### src/rtl/fastica_pkg.sv
// rtl/fastica_pkg.sv - shared FastICA fixed-point constants and convergence-check state type
package fastica_pkg;

    localparam int DATA_W  = 26;
    localparam int FRAC_W  = 13;
    localparam int Q13_ONE = 8192;
    localparam int TOL_DEF = 8;

    typedef enum logic [1:0] {
        IDLE   = 2'd0,
        SCAN   = 2'd1,
        DECIDE = 2'd2
    } conv_state_t;

endpackage

### src/rtl/abs_sat.sv
// rtl/abs_sat.sv - signed to saturated unsigned magnitude, most-negative input clamps to max positive
module abs_sat #(
    parameter int W = 26
) (
    input  logic signed [W-1:0] din,
    output logic        [W-1:0] mag
);

    localparam logic [W-1:0] MIN_V = {1'b1, {(W-1){1'b0}}};
    localparam logic [W-1:0] MAX_V = {1'b0, {(W-1){1'b1}}};

    logic [W-1:0] din_u;

    assign din_u = din;

    always_comb begin
        mag = din_u;
        if (din_u == MIN_V) begin
            mag = MAX_V;
        end else if (din_u[W-1]) begin
            mag = ~din_u + 1'b1;
        end
    end

endmodule

### src/rtl/error_converge_check.sv
// rtl/error_converge_check.sv - serial max/sum scan of the 4x4 error matrix with convergence verdict
module error_converge_check
    import fastica_pkg::*;
#(
    parameter int W        = DATA_W,
    parameter int TOL      = TOL_DEF,
    parameter int MAX_ITER = 255,
    parameter int ITER_W   = 8
) (
    input  logic                clk_conv,
    input  logic                rst_conv,
    input  logic                en_conv,
    input  logic                clr_iter,
    input  logic signed [W-1:0] i11,
    input  logic signed [W-1:0] i12,
    input  logic signed [W-1:0] i13,
    input  logic signed [W-1:0] i14,
    input  logic signed [W-1:0] i21,
    input  logic signed [W-1:0] i22,
    input  logic signed [W-1:0] i23,
    input  logic signed [W-1:0] i24,
    input  logic signed [W-1:0] i31,
    input  logic signed [W-1:0] i32,
    input  logic signed [W-1:0] i33,
    input  logic signed [W-1:0] i34,
    input  logic signed [W-1:0] i41,
    input  logic signed [W-1:0] i42,
    input  logic signed [W-1:0] i43,
    input  logic signed [W-1:0] i44,
    output logic                busy,
    output logic                done,
    output logic                converged,
    output logic                timeout,
    output logic [W-1:0]        max_err,
    output logic [W+3:0]        sum_err,
    output logic [ITER_W-1:0]   iter_cnt
);

    conv_state_t state, state_nxt;

    logic [W-1:0]        elems [16];
    logic [W-1:0]        cap   [16];
    logic signed [W-1:0] elem;
    logic [W-1:0]        mag;
    logic [W-1:0]        mx;
    logic [W+3:0]        sm;
    logic [3:0]          idx;
    logic                run_conv;
    logic [ITER_W-1:0]   iter_inc;

    assign elems = '{i11, i12, i13, i14, i21, i22, i23, i24,
                     i31, i32, i33, i34, i41, i42, i43, i44};

    assign elem     = cap[idx];
    assign run_conv = (mx < W'(TOL));
    assign iter_inc = (&iter_cnt) ? iter_cnt : iter_cnt + 1'b1;

    abs_sat #(.W(W)) u_abs_sat (
        .din (elem),
        .mag (mag)
    );

    always_ff @(posedge clk_conv) begin
        if (rst_conv) begin
            state <= IDLE;
        end else begin
            state <= state_nxt;
        end
    end

    always_comb begin
        state_nxt = state;
        case (state)
            IDLE:    if (en_conv) state_nxt = SCAN;
            SCAN:    if (idx == 4'd15) state_nxt = DECIDE;
            DECIDE:  state_nxt = IDLE;
            default: state_nxt = IDLE;
        endcase
    end

    always_comb begin
        busy = (state != IDLE);
    end

    // Capture bank is deliberately unreset; it is only read after a fresh capture.
    always_ff @(posedge clk_conv) begin
        if (state == IDLE && en_conv) begin
            for (int k = 0; k < 16; k++) begin
                cap[k] <= elems[k];
            end
        end
    end

    always_ff @(posedge clk_conv) begin
        if (rst_conv) begin
            idx       <= '0;
            mx        <= '0;
            sm        <= '0;
            done      <= 1'b0;
            converged <= 1'b0;
            timeout   <= 1'b0;
            max_err   <= '0;
            sum_err   <= '0;
            iter_cnt  <= '0;
        end else begin
            done <= 1'b0;
            case (state)
                IDLE: begin
                    if (en_conv) begin
                        idx <= '0;
                        mx  <= '0;
                        sm  <= '0;
                    end
                end
                SCAN: begin
                    if (mag > mx) mx <= mag;
                    sm  <= sm + {4'b0000, mag};
                    idx <= idx + 1'b1;
                end
                DECIDE: begin
                    max_err   <= mx;
                    sum_err   <= sm;
                    converged <= run_conv;
                    done      <= 1'b1;
                    iter_cnt  <= iter_inc;
                    if (!run_conv && iter_inc == ITER_W'(MAX_ITER)) timeout <= 1'b1;
                end
                default: ;
            endcase
            // Clear takes priority over a coincident DECIDE update.
            if (clr_iter) begin
                iter_cnt <= '0;
                timeout  <= 1'b0;
            end
        end
    end

endmodule

### config.mk
export PLATFORM = ihp-sg13g2
export DESIGN_NAME = error_converge_check
export DESIGN_NICKNAME = d
export VERILOG_FILES = /design/src/rtl/fastica_pkg.sv /design/src/rtl/abs_sat.sv /design/src/rtl/error_converge_check.sv
export SDC_FILE = /design/constraint.sdc
export NUM_CORES = 1
export LEC_CHECK = 0
export BUFFER_PORTS_ARGS = -buffer_cell sg13g2_buf_2
export CORE_MARGIN = 25
export CORE_UTILIZATION = 53
export CTS_BUF_LIST = sg13g2_buf_4 sg13g2_buf_8
export CTS_CLUSTER_SIZE = 5
export DETAILED_ROUTE_END_ITERATION = 10
export PLACE_DENSITY = 0.75
export SLEW_MARGIN = 5
export SYNTH_ARGS = -nofsm -noshare
export SYNTH_HDL_FRONTEND = slang
export SYNTH_SLANG_ARGS = --single-unit
### constraint.sdc
create_clock -name clk_conv -period 4.84 [get_ports clk_conv]
set_clock_uncertainty 0.1 [all_clocks]
set_input_delay 0.726 -clock clk_conv [delete_from_list [all_inputs] [get_ports clk_conv]]
set_output_delay 0.726 -clock clk_conv [all_outputs]
set_load 0.02 [all_outputs]
# Word-level counts from Yosys, hierarchy flattened
# Memories as Yosys holds them, arrays and structs flattened. A register that Yosys moved wholly into a read port is not among the register bits.
# Index checks and enable logic that the tools add are counted.
word_totals:
  ff_bits: 129
  mem_bits_rw: 416
  input_bits: 420
  out_inout_bits: 68
  wordCells: 56
  mem_count: 1
op_classes:
  n_addsub: 4
  magnitude_cmp: 2
  eq_ne: 8
  muxes: 18
  bitwise_logic: 1
  reduce_logical: 12
memory_table:
  columns: ["memory", "depth", "word_bits", "read_ports", "rd_ports_with_merged_regs", "wr", "line_no", "rtl"]
  rows:
  - ["cap", 16, 26, 1, 1, 16, "error_converge_check.sv:42", "logic [W-1:0] cap [16];"]
ops:
  columns: ["operator", "n"]
  rows:
  - ["$mux 26", 4]
  - ["$pmux 30 s2", 1]
  - ["$pmux 26 s2", 1]
  - ["$add 30x26->30", 1]
  - ["$mux 30", 1]
  - ["$add 26x1->26 const B", 1]
  - ["$eq 26x26->1 const B", 1]
  - ["$gt 26x26->1", 1]
  - ["$lt 26x4->1 const B", 1]
  - ["$not 26->26", 1]
  - ["$mux 4", 3]
  - ["$add 8x1->8 const B", 1]
  - ["$eq 8x8->1 const B", 1]
  - ["$mux 8", 1]
  - ["$pmux 4 s2", 1]
  - ["$reduce_and 8->1", 1]
  - ["$ne 2x2->1 const B", 3]
  - ["$reduce_and 2->1", 3]
  - ["$add 4x1->4 const B", 1]
  - ["$eq 4x4->1 const B", 1]
  - ["$mux 2", 2]
  - ["$pmux 2 s2", 1]
  - ["$reduce_bool 2->1", 2]
  - ["$mux 1", 3]
  - ["other kinds (7)", 8]

# Logic depth before layout (Yosys ltp)
# Gate-level depths: netlist of run 1.
depth:
  word_depth: 7
  ltp_mapped: 29
  mapped_depth_nobuf: 18

# Modules after synthesis
# From an unflattened synthesis of run 1, not the netlist that was laid out.
unflattened:
  cells_unflattened: 2225
  hier_area_um2: 50125.7
modules_own_cells:
  columns: ["module", "n_inst", "cells_per_inst", "area_each_um2"]
  rows:
  - ["error_converge_check", 1, 2068, 48683.3]
  - ["abs_sat", 1, 157, 1442.4]

# Worst setup path after synthesis of run 1
# No wires, ideal clock.
synth_timing:
  path_kind: "reg2reg"
  from: "register with a tool-made name"
  to: "register sm[29]"
  setup_ps: 118
  arrival_ps: 3254
  setup_slack_ps: 1368
  stages_incl_launch_ff: 29
  n_path_buf: 10
  cell_sequence: "dfrbpq_1 -> buf_8 -> buf_16 -> buf_16 -> buf_16 -> buf_8 -> mux4_1 -> a22oi_1 -> nand2_1 -> buf_2 -> or4_1 -> buf_2 -> nor4_2 -> a221oi_1 -> nand2b_1 -> buf_4 -> a21o_1 -> buf_1 -> or3_1 -> o21ai_1 -> buf_4 -> nand3_1 -> a21o_1 -> nand3b_1 -> a22oi_1 -> a221oi_1 -> o21ai_1 -> nor4_1 -> nand2b_1"
synth_rtl:
  columns: ["item", "line_no", "rtl"]
  rows:
  - ["end signal: assignment", "error_converge_check.sv:117", "sm <= sm + {4'b0000, mag};"]
  - ["end: declaration", "error_converge_check.sv:46", "logic [W+3:0] sm;"]

==> flow_summary.ini, run 1 <==
[global_routing]
antenna_found_initial = 0
grt_pass1_vias = 22417
grt_first_pass_wirelength_um = 177000
grt_max_degree = 17
grt_overflow = 0
grt_usage_pct = 11.9

[final_layout]
final_nets = 3957
drive_gt1_share_pct = 19.0
area_growth_pct = 20.7
stdcell_count = 3538
num_antenna_cells = 0

[timing]
final-hold-violation-count = 0
fmax_mhz = 225
finalCritPeriodShare_pct = 92.0
setup_viol = 0
relSlewSlack_pct = 71.0
rsz0062_at_grt = false
drv_fanout = 1
period_needed_ps = 4450
final_max_slew_viol_count = 0
tightest_slew_ps = 728
setup_tns_ps = 0

[clocking]
cts_tree = done
root_buffer = buf_8
h-tree-depth = 4
cts_buffers = 127
clock_path_buffers = 3
worstSkewPairLatency_ps = 400
cts_sinks = 547
ctsHoldBuffers = 0
clk_pin_slew_ps = 30

[synth]
synthFlopType = dfrbpq_1
synth_seq_cells = 547
seq_area_frac_synth_pct = 52.0
synth_top_area_share_pct = 52.0
synth_area_leaders = dfrbpq_1 (52%), mux2_1 (16%), mux4_1 (8.4%)
synth.distinct_cells = 39
syn_avg_cell_area_um2 = 21.4
yosysTopAreaCell = dfrbpq_1
yosysWarnings = 1
synthCells = 2409
synth_top_cells_by_count = dfrbpq_1 (547), mux2_1 (452), nand2_1 (190), buf_1 (164), nor2_1 (146)
synth_most_common_cell = dfrbpq_1
synth_area_um2 = 51500

[setup_path]
crit_path_start_kind = register
endpoint_kind = register
critPathMaxFanout = 8
r2r_cells = 22
cp.arrival_ps = 4620
cp.required_ps = 5010
crit_type = reg -> reg

[pwr]
p_clk_share_pct = 27.0
vdd_drop_max_mv = 8.57
power-per-cell-area_nw_per_um2 = 193
p_comb_share_pct = 14.6
pwr-share-seq_pct = 58.4
p_sw_mw = 2.43
p_leak_nw = 2560
p_sw_share_pct = 20.3
p_int_mw = 9.55

[flow_run]
cap_violations = 0

[floorplan]
dieWidth_um = 362
rows = 82
initial_core_util_pct = 53.4
io_pins = 488
coreArea_um2 = 96400
taps = 0
die_h_um = 362
fp.dieArea_um2 = 131000

[drt]
vias = 21032
antenna_left = 0
viasPerCell = 5.94
routedWlPerCell_um = 34.9
drtPass1Iterations = 5
wirelength_um = 123000
drc_errors = 0
drt_iter0_drc = 1203

[place]
gp_congestion = 0.617
io_buffer_count = 486
place_inst = 3405
dp_hpwl_um = 103000

[outcome]
violations = fanout limit
outcome = complete, but fails checks

[hold_path]
hold_depth = 2
min_path_type = reg -> reg
==> per-stage QoR <==
stage	hold WS, ps	util (%)	setup slack [ps]	power, mW	instance area, um^2
6_report	191	64.5	390	12.0	62200
5_1_grt	208	64.5	50.6	12.4	62200
4_1_cts	194	64.5	321	12.0	62100
3_5_place_dp	186	61.3	336	8.75	59100
3_3_place_gp	185	61.3	470	8.68	59100
2_1_floorplan	173	-	1370	8.22	55500
==> worst max-delay path: stages (launching register included) <==
cell and delay (ps):
dfrbpq_1 250, buf_1 320, nor2b_1 210, buf_1 180, nand2_1 80, nand4_1 200, or3_1 260, nor4_2 260
buf_1 210, buf_1 190, a21oi_1 110, nor4_1 220, and4_1 270, nand3_1 160, a21oi_1 150, o21ai_1 90
and3_1 130, a21oi_2 90, a22oi_1 150, a221oi_1 220, o21ai_1 180, nor4_1 190, nand2b_1 110
==> cell families (layout without fill, tap and decap cells) <==
logic type | count (synthesis) | in the layout | share of synthesized area (%)
AOI/OAI and AO/OA | 318 | 318 | 6.14
xor gates and xnor gates | 53 | 53 | 1.49
buffers and inverters | 312 | 895 | 5.70
DFF | 547 | 547 | 52.0
muxes | 566 | 566 | 24.4
other | 2 | 548 | 0.0282
and+or+nand+nor | 611 | 611 | 10.2
==> power by group through the flow <==
stage | sequential (mW) | clock, mW | combinational, mW
floorplan | 6.89 | 0 | 1.33
global placement | 7.03 | 0 | 1.66
detailed placement | 7.04 | 0 | 1.71
CTS | 6.99 | 3.24 | 1.72
global route | 7.03 | 3.43 | 1.89
finish | 7.00 | 3.23 | 1.75
==> cell usage in the layout (no fill, tap or decap), types with 8 or more instances in the layout <==
master	n
and3_1	8
a22oi_1	58
buf_8	138
xor2_1	12
a21o_1	21
nor3_1	46
o21ai_1	92
nand3_1	36
nand3b_1	9
nand4_1	27
nand2b_1	16
xnor2_1	41
or2_1	17
buf_2	504
a21oi_1	129
buf_1	192
and2_1	41
inv_1	55
nor2_1	146
nor2b_1	16
a221oi_1	15
nor4_1	21
nand2_1	190
tiehi	547
mux2_1	452
dfrbpq_1	546
mux4_1	114
==> routing by layer <==
metal	global-route usage [%]	part of all wire (%)	vias to the layer above	wire, um
Metal1	-	-	10835	-
Metal5	0	0.015	-	18
Metal4	0.300	2.8	4	3400
Metal3	21.0	48	518	59300
Metal2	27.0	49	9675	60700
==> flip-flops by register name, summed over array words and instances (netlist names), named ones only <==
| name | count |
|---|---|
| cap | 416 |
| sm | 30 |
| state | 2 |
| done | 1 |
| max_err | 25 |
| mx | 25 |
| converged | 1 |
| iter_cnt | 8 |
| timeout | 1 |
| idx | 4 |
| sum_err | 30 |
==> worst paths after layout <==
check	slack [ps]	from	end
max	390	register	sm[29]
min	190	max_err[12]	max_err[12]
max reg2reg	390	register	sm[29]
min reg2reg	190	max_err[12]	max_err[12]
==> repair_timing <==
action | CTS | global route
gates resized for setup | 0 | 3
setup endpoints to repair | 0 | 2
setup buffers | 0 | 3
==> cell type report <==
class	instances	area, um^2
clock buffers	130	3070
tie cells	548	3980
flip-flops and latches	547	26800
repair buffers	710	6270
fillers	4545	34200
inverters	55	299
multi-input cells	1548	21800
Power figures use the tool's default switching activity.
==> run 2, diff against run 1 <==
--- a/config.mk
+++ b/config.mk
@@ -7,11 +7,11 @@
 export LEC_CHECK = 0
 export BUFFER_PORTS_ARGS = -buffer_cell sg13g2_buf_2
 export CORE_MARGIN = 25
-export CORE_UTILIZATION = 53
-export CTS_BUF_LIST = sg13g2_buf_4 sg13g2_buf_8
+export CORE_UTILIZATION = 40
+export CTS_BUF_LIST = sg13g2_buf_2
 export CTS_CLUSTER_SIZE = 5
 export DETAILED_ROUTE_END_ITERATION = 10
-export PLACE_DENSITY = 0.75
+export PLACE_DENSITY = 0.59
 export SLEW_MARGIN = 5
 export SYNTH_ARGS = -nofsm -noshare
 export SYNTH_HDL_FRONTEND = slang
==> run 2 against run 1 <==
Clock power shrank 37%. Register-to-register slack worse by 30 ps. Count of clock-buffer cells in the layout grew 59. Final area up 7.7%. Core utilization decreased by 12 points. First-iteration DRC count rose by 5.0%. Wire length is 10% higher. Non-clock buffer count rose by 367. Die area is 28% higher. The flow still finishes with violations (fanout limit).
==> flow_summary.ini, run 2 (same netlist as run 1, synthesis figures left out) <==
[outcome]
outcome = complete, but fails checks
violations = fanout limit

[timing]
final-hold-violation-count = 0
drv_fanout = 1
relSlewSlack_pct = 77.2
setup_viol = 0
final_max_slew_viol_count = 0
setup_tns_ps = 0
period_needed_ps = 4490
finalCritPeriodShare_pct = 92.7
tightest_slew_ps = 572
rsz0062_at_grt = false
fmax_mhz = 223

[floorplan]
taps = 0
rows = 94
dieWidth_um = 409
die_h_um = 409
io_pins = 488
coreArea_um2 = 127000
initial_core_util_pct = 40.5
fp.dieArea_um2 = 167000

[final_layout]
mostFrequentLayoutCell = buf_2
num_antenna_cells = 0
largest_reg_flops = 416
drive_gt1_share_pct = 18.3
final_cell_mix = buf_2 (695), dfrbpq_1 (547), tiehi (547), mux2_1 (452), dlygate4sd3_1 (354)
regMostFlops = cap
top_regs = cap (416), sm (30), sum_err (30)
final_util_pct = 52.6
final_nets = 4380
area_growth_pct = 30.0

[drt]
vias = 22753
antenna_left = 0
metal2_length_um = 68300
dr_wl_metal3_um = 63400
routedWlPerCell_um = 33.7
drtPass1Iterations = 5
drc_errors = 0
drt_iter0_drc = 1263
metal4_length_um = 4010
wirelength_um = 136000
dr.max_layer_used = Metal5
viasPerCell = 5.64

[global_routing]
grt_usage_pct = 9.80
grt_overflow = 0
antenna_found_initial = 1
grt_first_pass_wirelength_um = 182000
grt_pass1_vias = 22666
grt_max_degree = 17

[setup_path]
cp.required_ps = 5330
endpoint_kind = register
cp.arrival_ps = 4970
crit_type = reg -> reg
critPathMaxFanout = 8
crit_path_start_kind = register

[clocking]
cts_tree = done
clock_path_buffers = 4
clk_pin_slew_ps = 60
worstSkewPairLatency_ps = 720
cts_sinks = 547
h-tree-depth = 5
root_buffer = buf_2
cts_buffers = 183

[pwr]
p_sw_share_pct = 22.1
p_sw_mw = 2.41
power-per-cell-area_nw_per_um2 = 163
p_int_mw = 8.51
vdd_drop_max_mv = 2.80
pwr-share-seq_pct = 63.6
p_comb_share_pct = 17.6
power.total_mw = 10.9
p_clk_share_pct = 18.8
p_leak_nw = 4220

[flow_run]
cap_violations = 0

[place]
io_buffer_count = 486
gp_congestion = 0.602
dp_hpwl_um = 107000

[hold_path]
min_path_type = in -> reg
-- run 2: cell types whose count changed in the layout (fill, tap and decap cells not counted), moves of 3 or more --
cell	before	now
inv_1	55	113
buf_1	192	207
dlygate4sd3_1	0	354
buf_2	504	695
buf_8	138	2
buf_4	5	8
inv_2	0	8
-- run 2: cell type report --
class | instances | area, um^2
Clock buffer | 189 | 1710
Clock inverter | 67 | 385
Fill cell | 6851 | 60300
Inverter | 55 | 299
Multi-Input combinational cell | 1548 | 21800
Sequential cell | 547 | 26800
Tie cell | 548 | 3980
Timing Repair Buffer | 1077 | 12000
-- run 2: worst max-delay path, cell delays in order, from the launching register on --
cell      delay, ps
dfrbpq_1        340
buf_1           240
buf_1           270
mux4_1          200
mux4_1          310
nand3b_1        200
nor2_1          180
nand3_1         220
o21ai_1         160
xor2_1          240
nand2_1         250
a221oi_1        210
nor3_1          140
a221oi_1        230
or2_1           130
nand3b_1        130
a22oi_1         210
a221oi_1        150
o21ai_1         210
mux2_1          210
a21oi_2          70
-- run 2: per-layer routing --
layer / track usage, % / vias to the layer above
Metal1: - / 11701
Metal2: 21.9 / 10548
Metal3: 17.4 / 494
Metal4: 0.244 / 10
Metal5: 0 / -
-- run 2: through the flow --
stage	setup WS, ps	hold slack, ps	area [um^2]	std cells
2_1_floorplan	1370	173	55500	2955
3_3_place_gp	297	186	59000	3413
3_5_place_dp	131	191	59000	3413
4_1_cts	126	19.1	61100	3669
5_1_grt	0.845	-3.03	67000	4031
6_report	355	141	67000	4031
-- run 2: power groups by stage --
stage / Combinational [mW] / Clock [mW] / Sequential, mW
3_5_place_dp: 1.71 / 0 / 7.04
6_report: 1.93 / 2.05 / 6.95
4_1_cts: 1.72 / 2.04 / 6.95
3_3_place_gp: 1.68 / 0 / 7.03
5_1_grt: 2.09 / 2.27 / 6.98
2_1_floorplan: 1.33 / 0 / 6.89
-- run 2: final timing paths --
path               startpoint          end  slack (ps)  cells after the start
setup reg to reg     register       sm[28]         350                     20
hold reg to reg   max_err[12]  max_err[12]         200                      2
setup / recovery     register       sm[28]         350                     20
hold / removal         i11[9]    cap[0][9]         140                      2
-- run 2: repair_timing --
action                                 CTS  global route
endpoints found under the hold margin    0           354
gates resized for setup                  0             1
setup endpoints to repair                0            16
setup buffers                            0             8
hold buffers                             0           354
==> run 3, diff against run 2 <==
--- a/config.mk
+++ b/config.mk
@@ -5,6 +5,7 @@
 export SDC_FILE = /design/constraint.sdc
 export NUM_CORES = 1
 export LEC_CHECK = 0
+export ABC_AREA = 1
 export BUFFER_PORTS_ARGS = -buffer_cell sg13g2_buf_2
 export CORE_MARGIN = 25
 export CORE_UTILIZATION = 40
@@ -12,6 +13,7 @@
 export CTS_CLUSTER_SIZE = 5
 export DETAILED_ROUTE_END_ITERATION = 10
 export PLACE_DENSITY = 0.59
+export RECOVER_POWER = 100
 export SLEW_MARGIN = 5
 export SYNTH_ARGS = -nofsm -noshare
 export SYNTH_HDL_FRONTEND = slang
==> run 3 against run 2 <==
The run still ends with fanout limit unresolved. Worst hold slack got worse by 11 ps. Via count increased by 11%. Combinational power increased by 20%. Wire length increased by 2.9%. Critical path depth increased by 26. Clock power about the same. Count of clock-buffer cells in the layout increased by 4. Critical endpoint is now sm[29]. Die area decreased by 2.2%. Final area increased by 0.52%. Non-clock buffer count increased by 103.
==> flow_summary.ini, run 3 <==
[outcome]
outcome = complete, but fails checks
violations = fanout limit

[drt]
drt_iter0_drc = 1414
viasPerCell = 5.33
routedWlPerCell_um = 29.4
drtPass1Iterations = 5
vias = 25344
antenna_left = 0
wirelength_um = 140000
drc_errors = 0

[pwr]
power.total_mw = 11.6
vdd_drop_max_mv = 2.83
power-per-cell-area_nw_per_um2 = 172
p_leak_nw = 3970

[timing]
finalCritPeriodShare_pct = 91.5
postLayoutSetupSlackWorst_ps = 410
drv_fanout = 1
final-hold-violation-count = 0
final_max_slew_viol_count = 0
fmax_mhz = 226
tightest_slew_ps = 415
period_needed_ps = 4430
relSlewSlack_pct = 83.5
setup_viol = 0

[floorplan]
rows = 93
dieWidth_um = 404
coreArea_um2 = 124000
taps = 0
fp.dieArea_um2 = 164000
initial_core_util_pct = 40.4
die_h_um = 404
io_pins = 488

[flow_run]
cap_violations = 0

[global_routing]
grt_max_degree = 17
grt_pass1_vias = 24330
grt_overflow = 0
antenna_found_initial = 3
grt_usage_pct = 10.1
grt_first_pass_wirelength_um = 187000

[clocking]
cts_tree = done
clock_path_buffers = 4
worstSkewPairLatency_ps = 760
clk_pin_slew_ps = 60
root_buffer = buf_2
h-tree-depth = 5
cts_buffers = 185
cts_sinks = 547

[final_layout]
final_cell_mix = buf_2 (657), tiehi (547), dfrbpq_1 (545), dlygate4sd3_1 (394), a21oi_1 (389)
num_antenna_cells = 0
drive_gt1_share_pct = 15.5
area_growth_pct = 34.0
largest_reg_flops = 416
final_util_pct = 54.1
mostFrequentLayoutCell = buf_2
top_regs = cap (416), sm (30), sum_err (30)
final_nets = 5112
regMostFlops = cap
fillCellCount = 6937

[setup_path]
crit_path_start_kind = register
critPathMaxFanout = 8
endpoint_kind = register
cpMostUsedCell = nand2_2
cp.arrival_ps = 4900
crit_slowest_cell = dfrbpq_2
crit_type = reg -> reg
cp.required_ps = 5310
cp_slowest_stage_delay_ps = 260

[place]
io_buffer_count = 486
gp_congestion = 0.593
dp_slack_ps = 119
dp_hpwl_um = 108000

[synth]
synth_top_cells_by_count = dfrbpq_1 (547), a21oi_1 (389), nand2_1 (331), mux2_1 (294), nand3_1 (283)
synth_area_leaders = dfrbpq_1 (53%), mux2_1 (11%), a21oi_1 (7.0%)
synth_top_area_share_pct = 53.3
seq_area_frac_synth_pct = 53.3
yosysWarnings = 1
synth_seq_cells = 547
syn_avg_cell_area_um2 = 16.8
synth.distinct_cells = 34
synthCells = 2985
yosysTopAreaCell = dfrbpq_1
synth_most_common_cell = dfrbpq_1
synth_area_um2 = 50200
synthFlopType = dfrbpq_1

[hold_path]
min_path_type = in -> reg
[run 3: cell count changes in the layout (fill, tap and decap cells not counted), moves of 80 or more]
cell / previous run / this run
a21oi_1: 129 / 389
buf_1: 207 / 311
inv_1: 113 / 316
mux2_1: 452 / 294
mux4_1: 114 / 0
nand2_1: 190 / 321
nand3_1: 36 / 283
nor2_1: 146 / 226
o21ai_1: 92 / 237
[run 3: final timing paths]
path / from / to / slack (ps) / depth (start not counted)
worst max-delay path: register / sm[29] / 410 / 46
worst min register to register: cap[3][23] / cap[3][23] / 200 / 2
worst min-delay path: i21[18] / cap[4][18] / 130 / 3
worst max register to register: register / sm[29] / 410 / 46
[run 3: power breakdown]
part	total [mW]	switching, mW	internal (mW)
Sequential	7.21	0.280	6.93
Clock	2.07	1.24	0.827
Combinational	2.31	1.26	1.05
Total	11.6	2.78	8.81
[run 3: repair_timing]
action,4_1_cts,5_1_grt
hold buffers,1,393
endpoints found under the hold margin,1,394
setup buffers,0,7
resized for setup,0,53
endpoints found under the setup margin,0,35
[run 3: cell type report]
cell class	count	area [um^2]	share of cell area (%)
clock inverter	60	348	0.518
tie	548	3980	5.91
inverter	270	1510	2.24
sequential	547	26800	39.8
clock buffer	193	1750	2.60
multi-input combinational	1960	19900	29.5
timing repair buffer	1180	13100	19.4
[run 3: kinds of logic (layout without fill, tap and decap cells)]
logic type / count (synthesis) / count (layout) / synth area share, %
mux: 294 / 294 / 10.6
compound gates: 648 / 648 / 11.8
xor+xnor: 27 / 27 / 0.780
other cells: 2 / 548 / 0.0289
simple gates: 991 / 991 / 16.2
buf+inv: 476 / 1703 / 7.21
flops: 547 / 547 / 53.3
[run 3: per-stage QoR]
stage | instance area (um^2) | hold WS, ps | std cells | TNS (ps)
after floorplan | 54200 | 169 | 3531 | 0
final | 67300 | 130 | 4758 | 0
after global routing | 67300 | -1.23 | 4758 | -64.6
after global placement | 58700 | 181 | 4104 | 0
after detailed placement | 58700 | 186 | 4104 | 0
after CTS | 60800 | 6.35 | 4358 | 0
[run 3: layer usage]
metal,vias up,routed length (um),GRT usage (%)
Metal4,8,3960,0.0935
Metal3,494,63500,17.6
Metal2,11504,72400,23.2
Metal1,13338,-,-
Metal5,-,46,0
[run 3: worst max-delay path: cells and delay by family, from the launching register on]
family	cells	cell delay, ps
AND/OR/NAND/NOR	38	2980
buffers and inverters	6	750
flip-flops	1	260
AO/OA/AOI/OAI	2	200
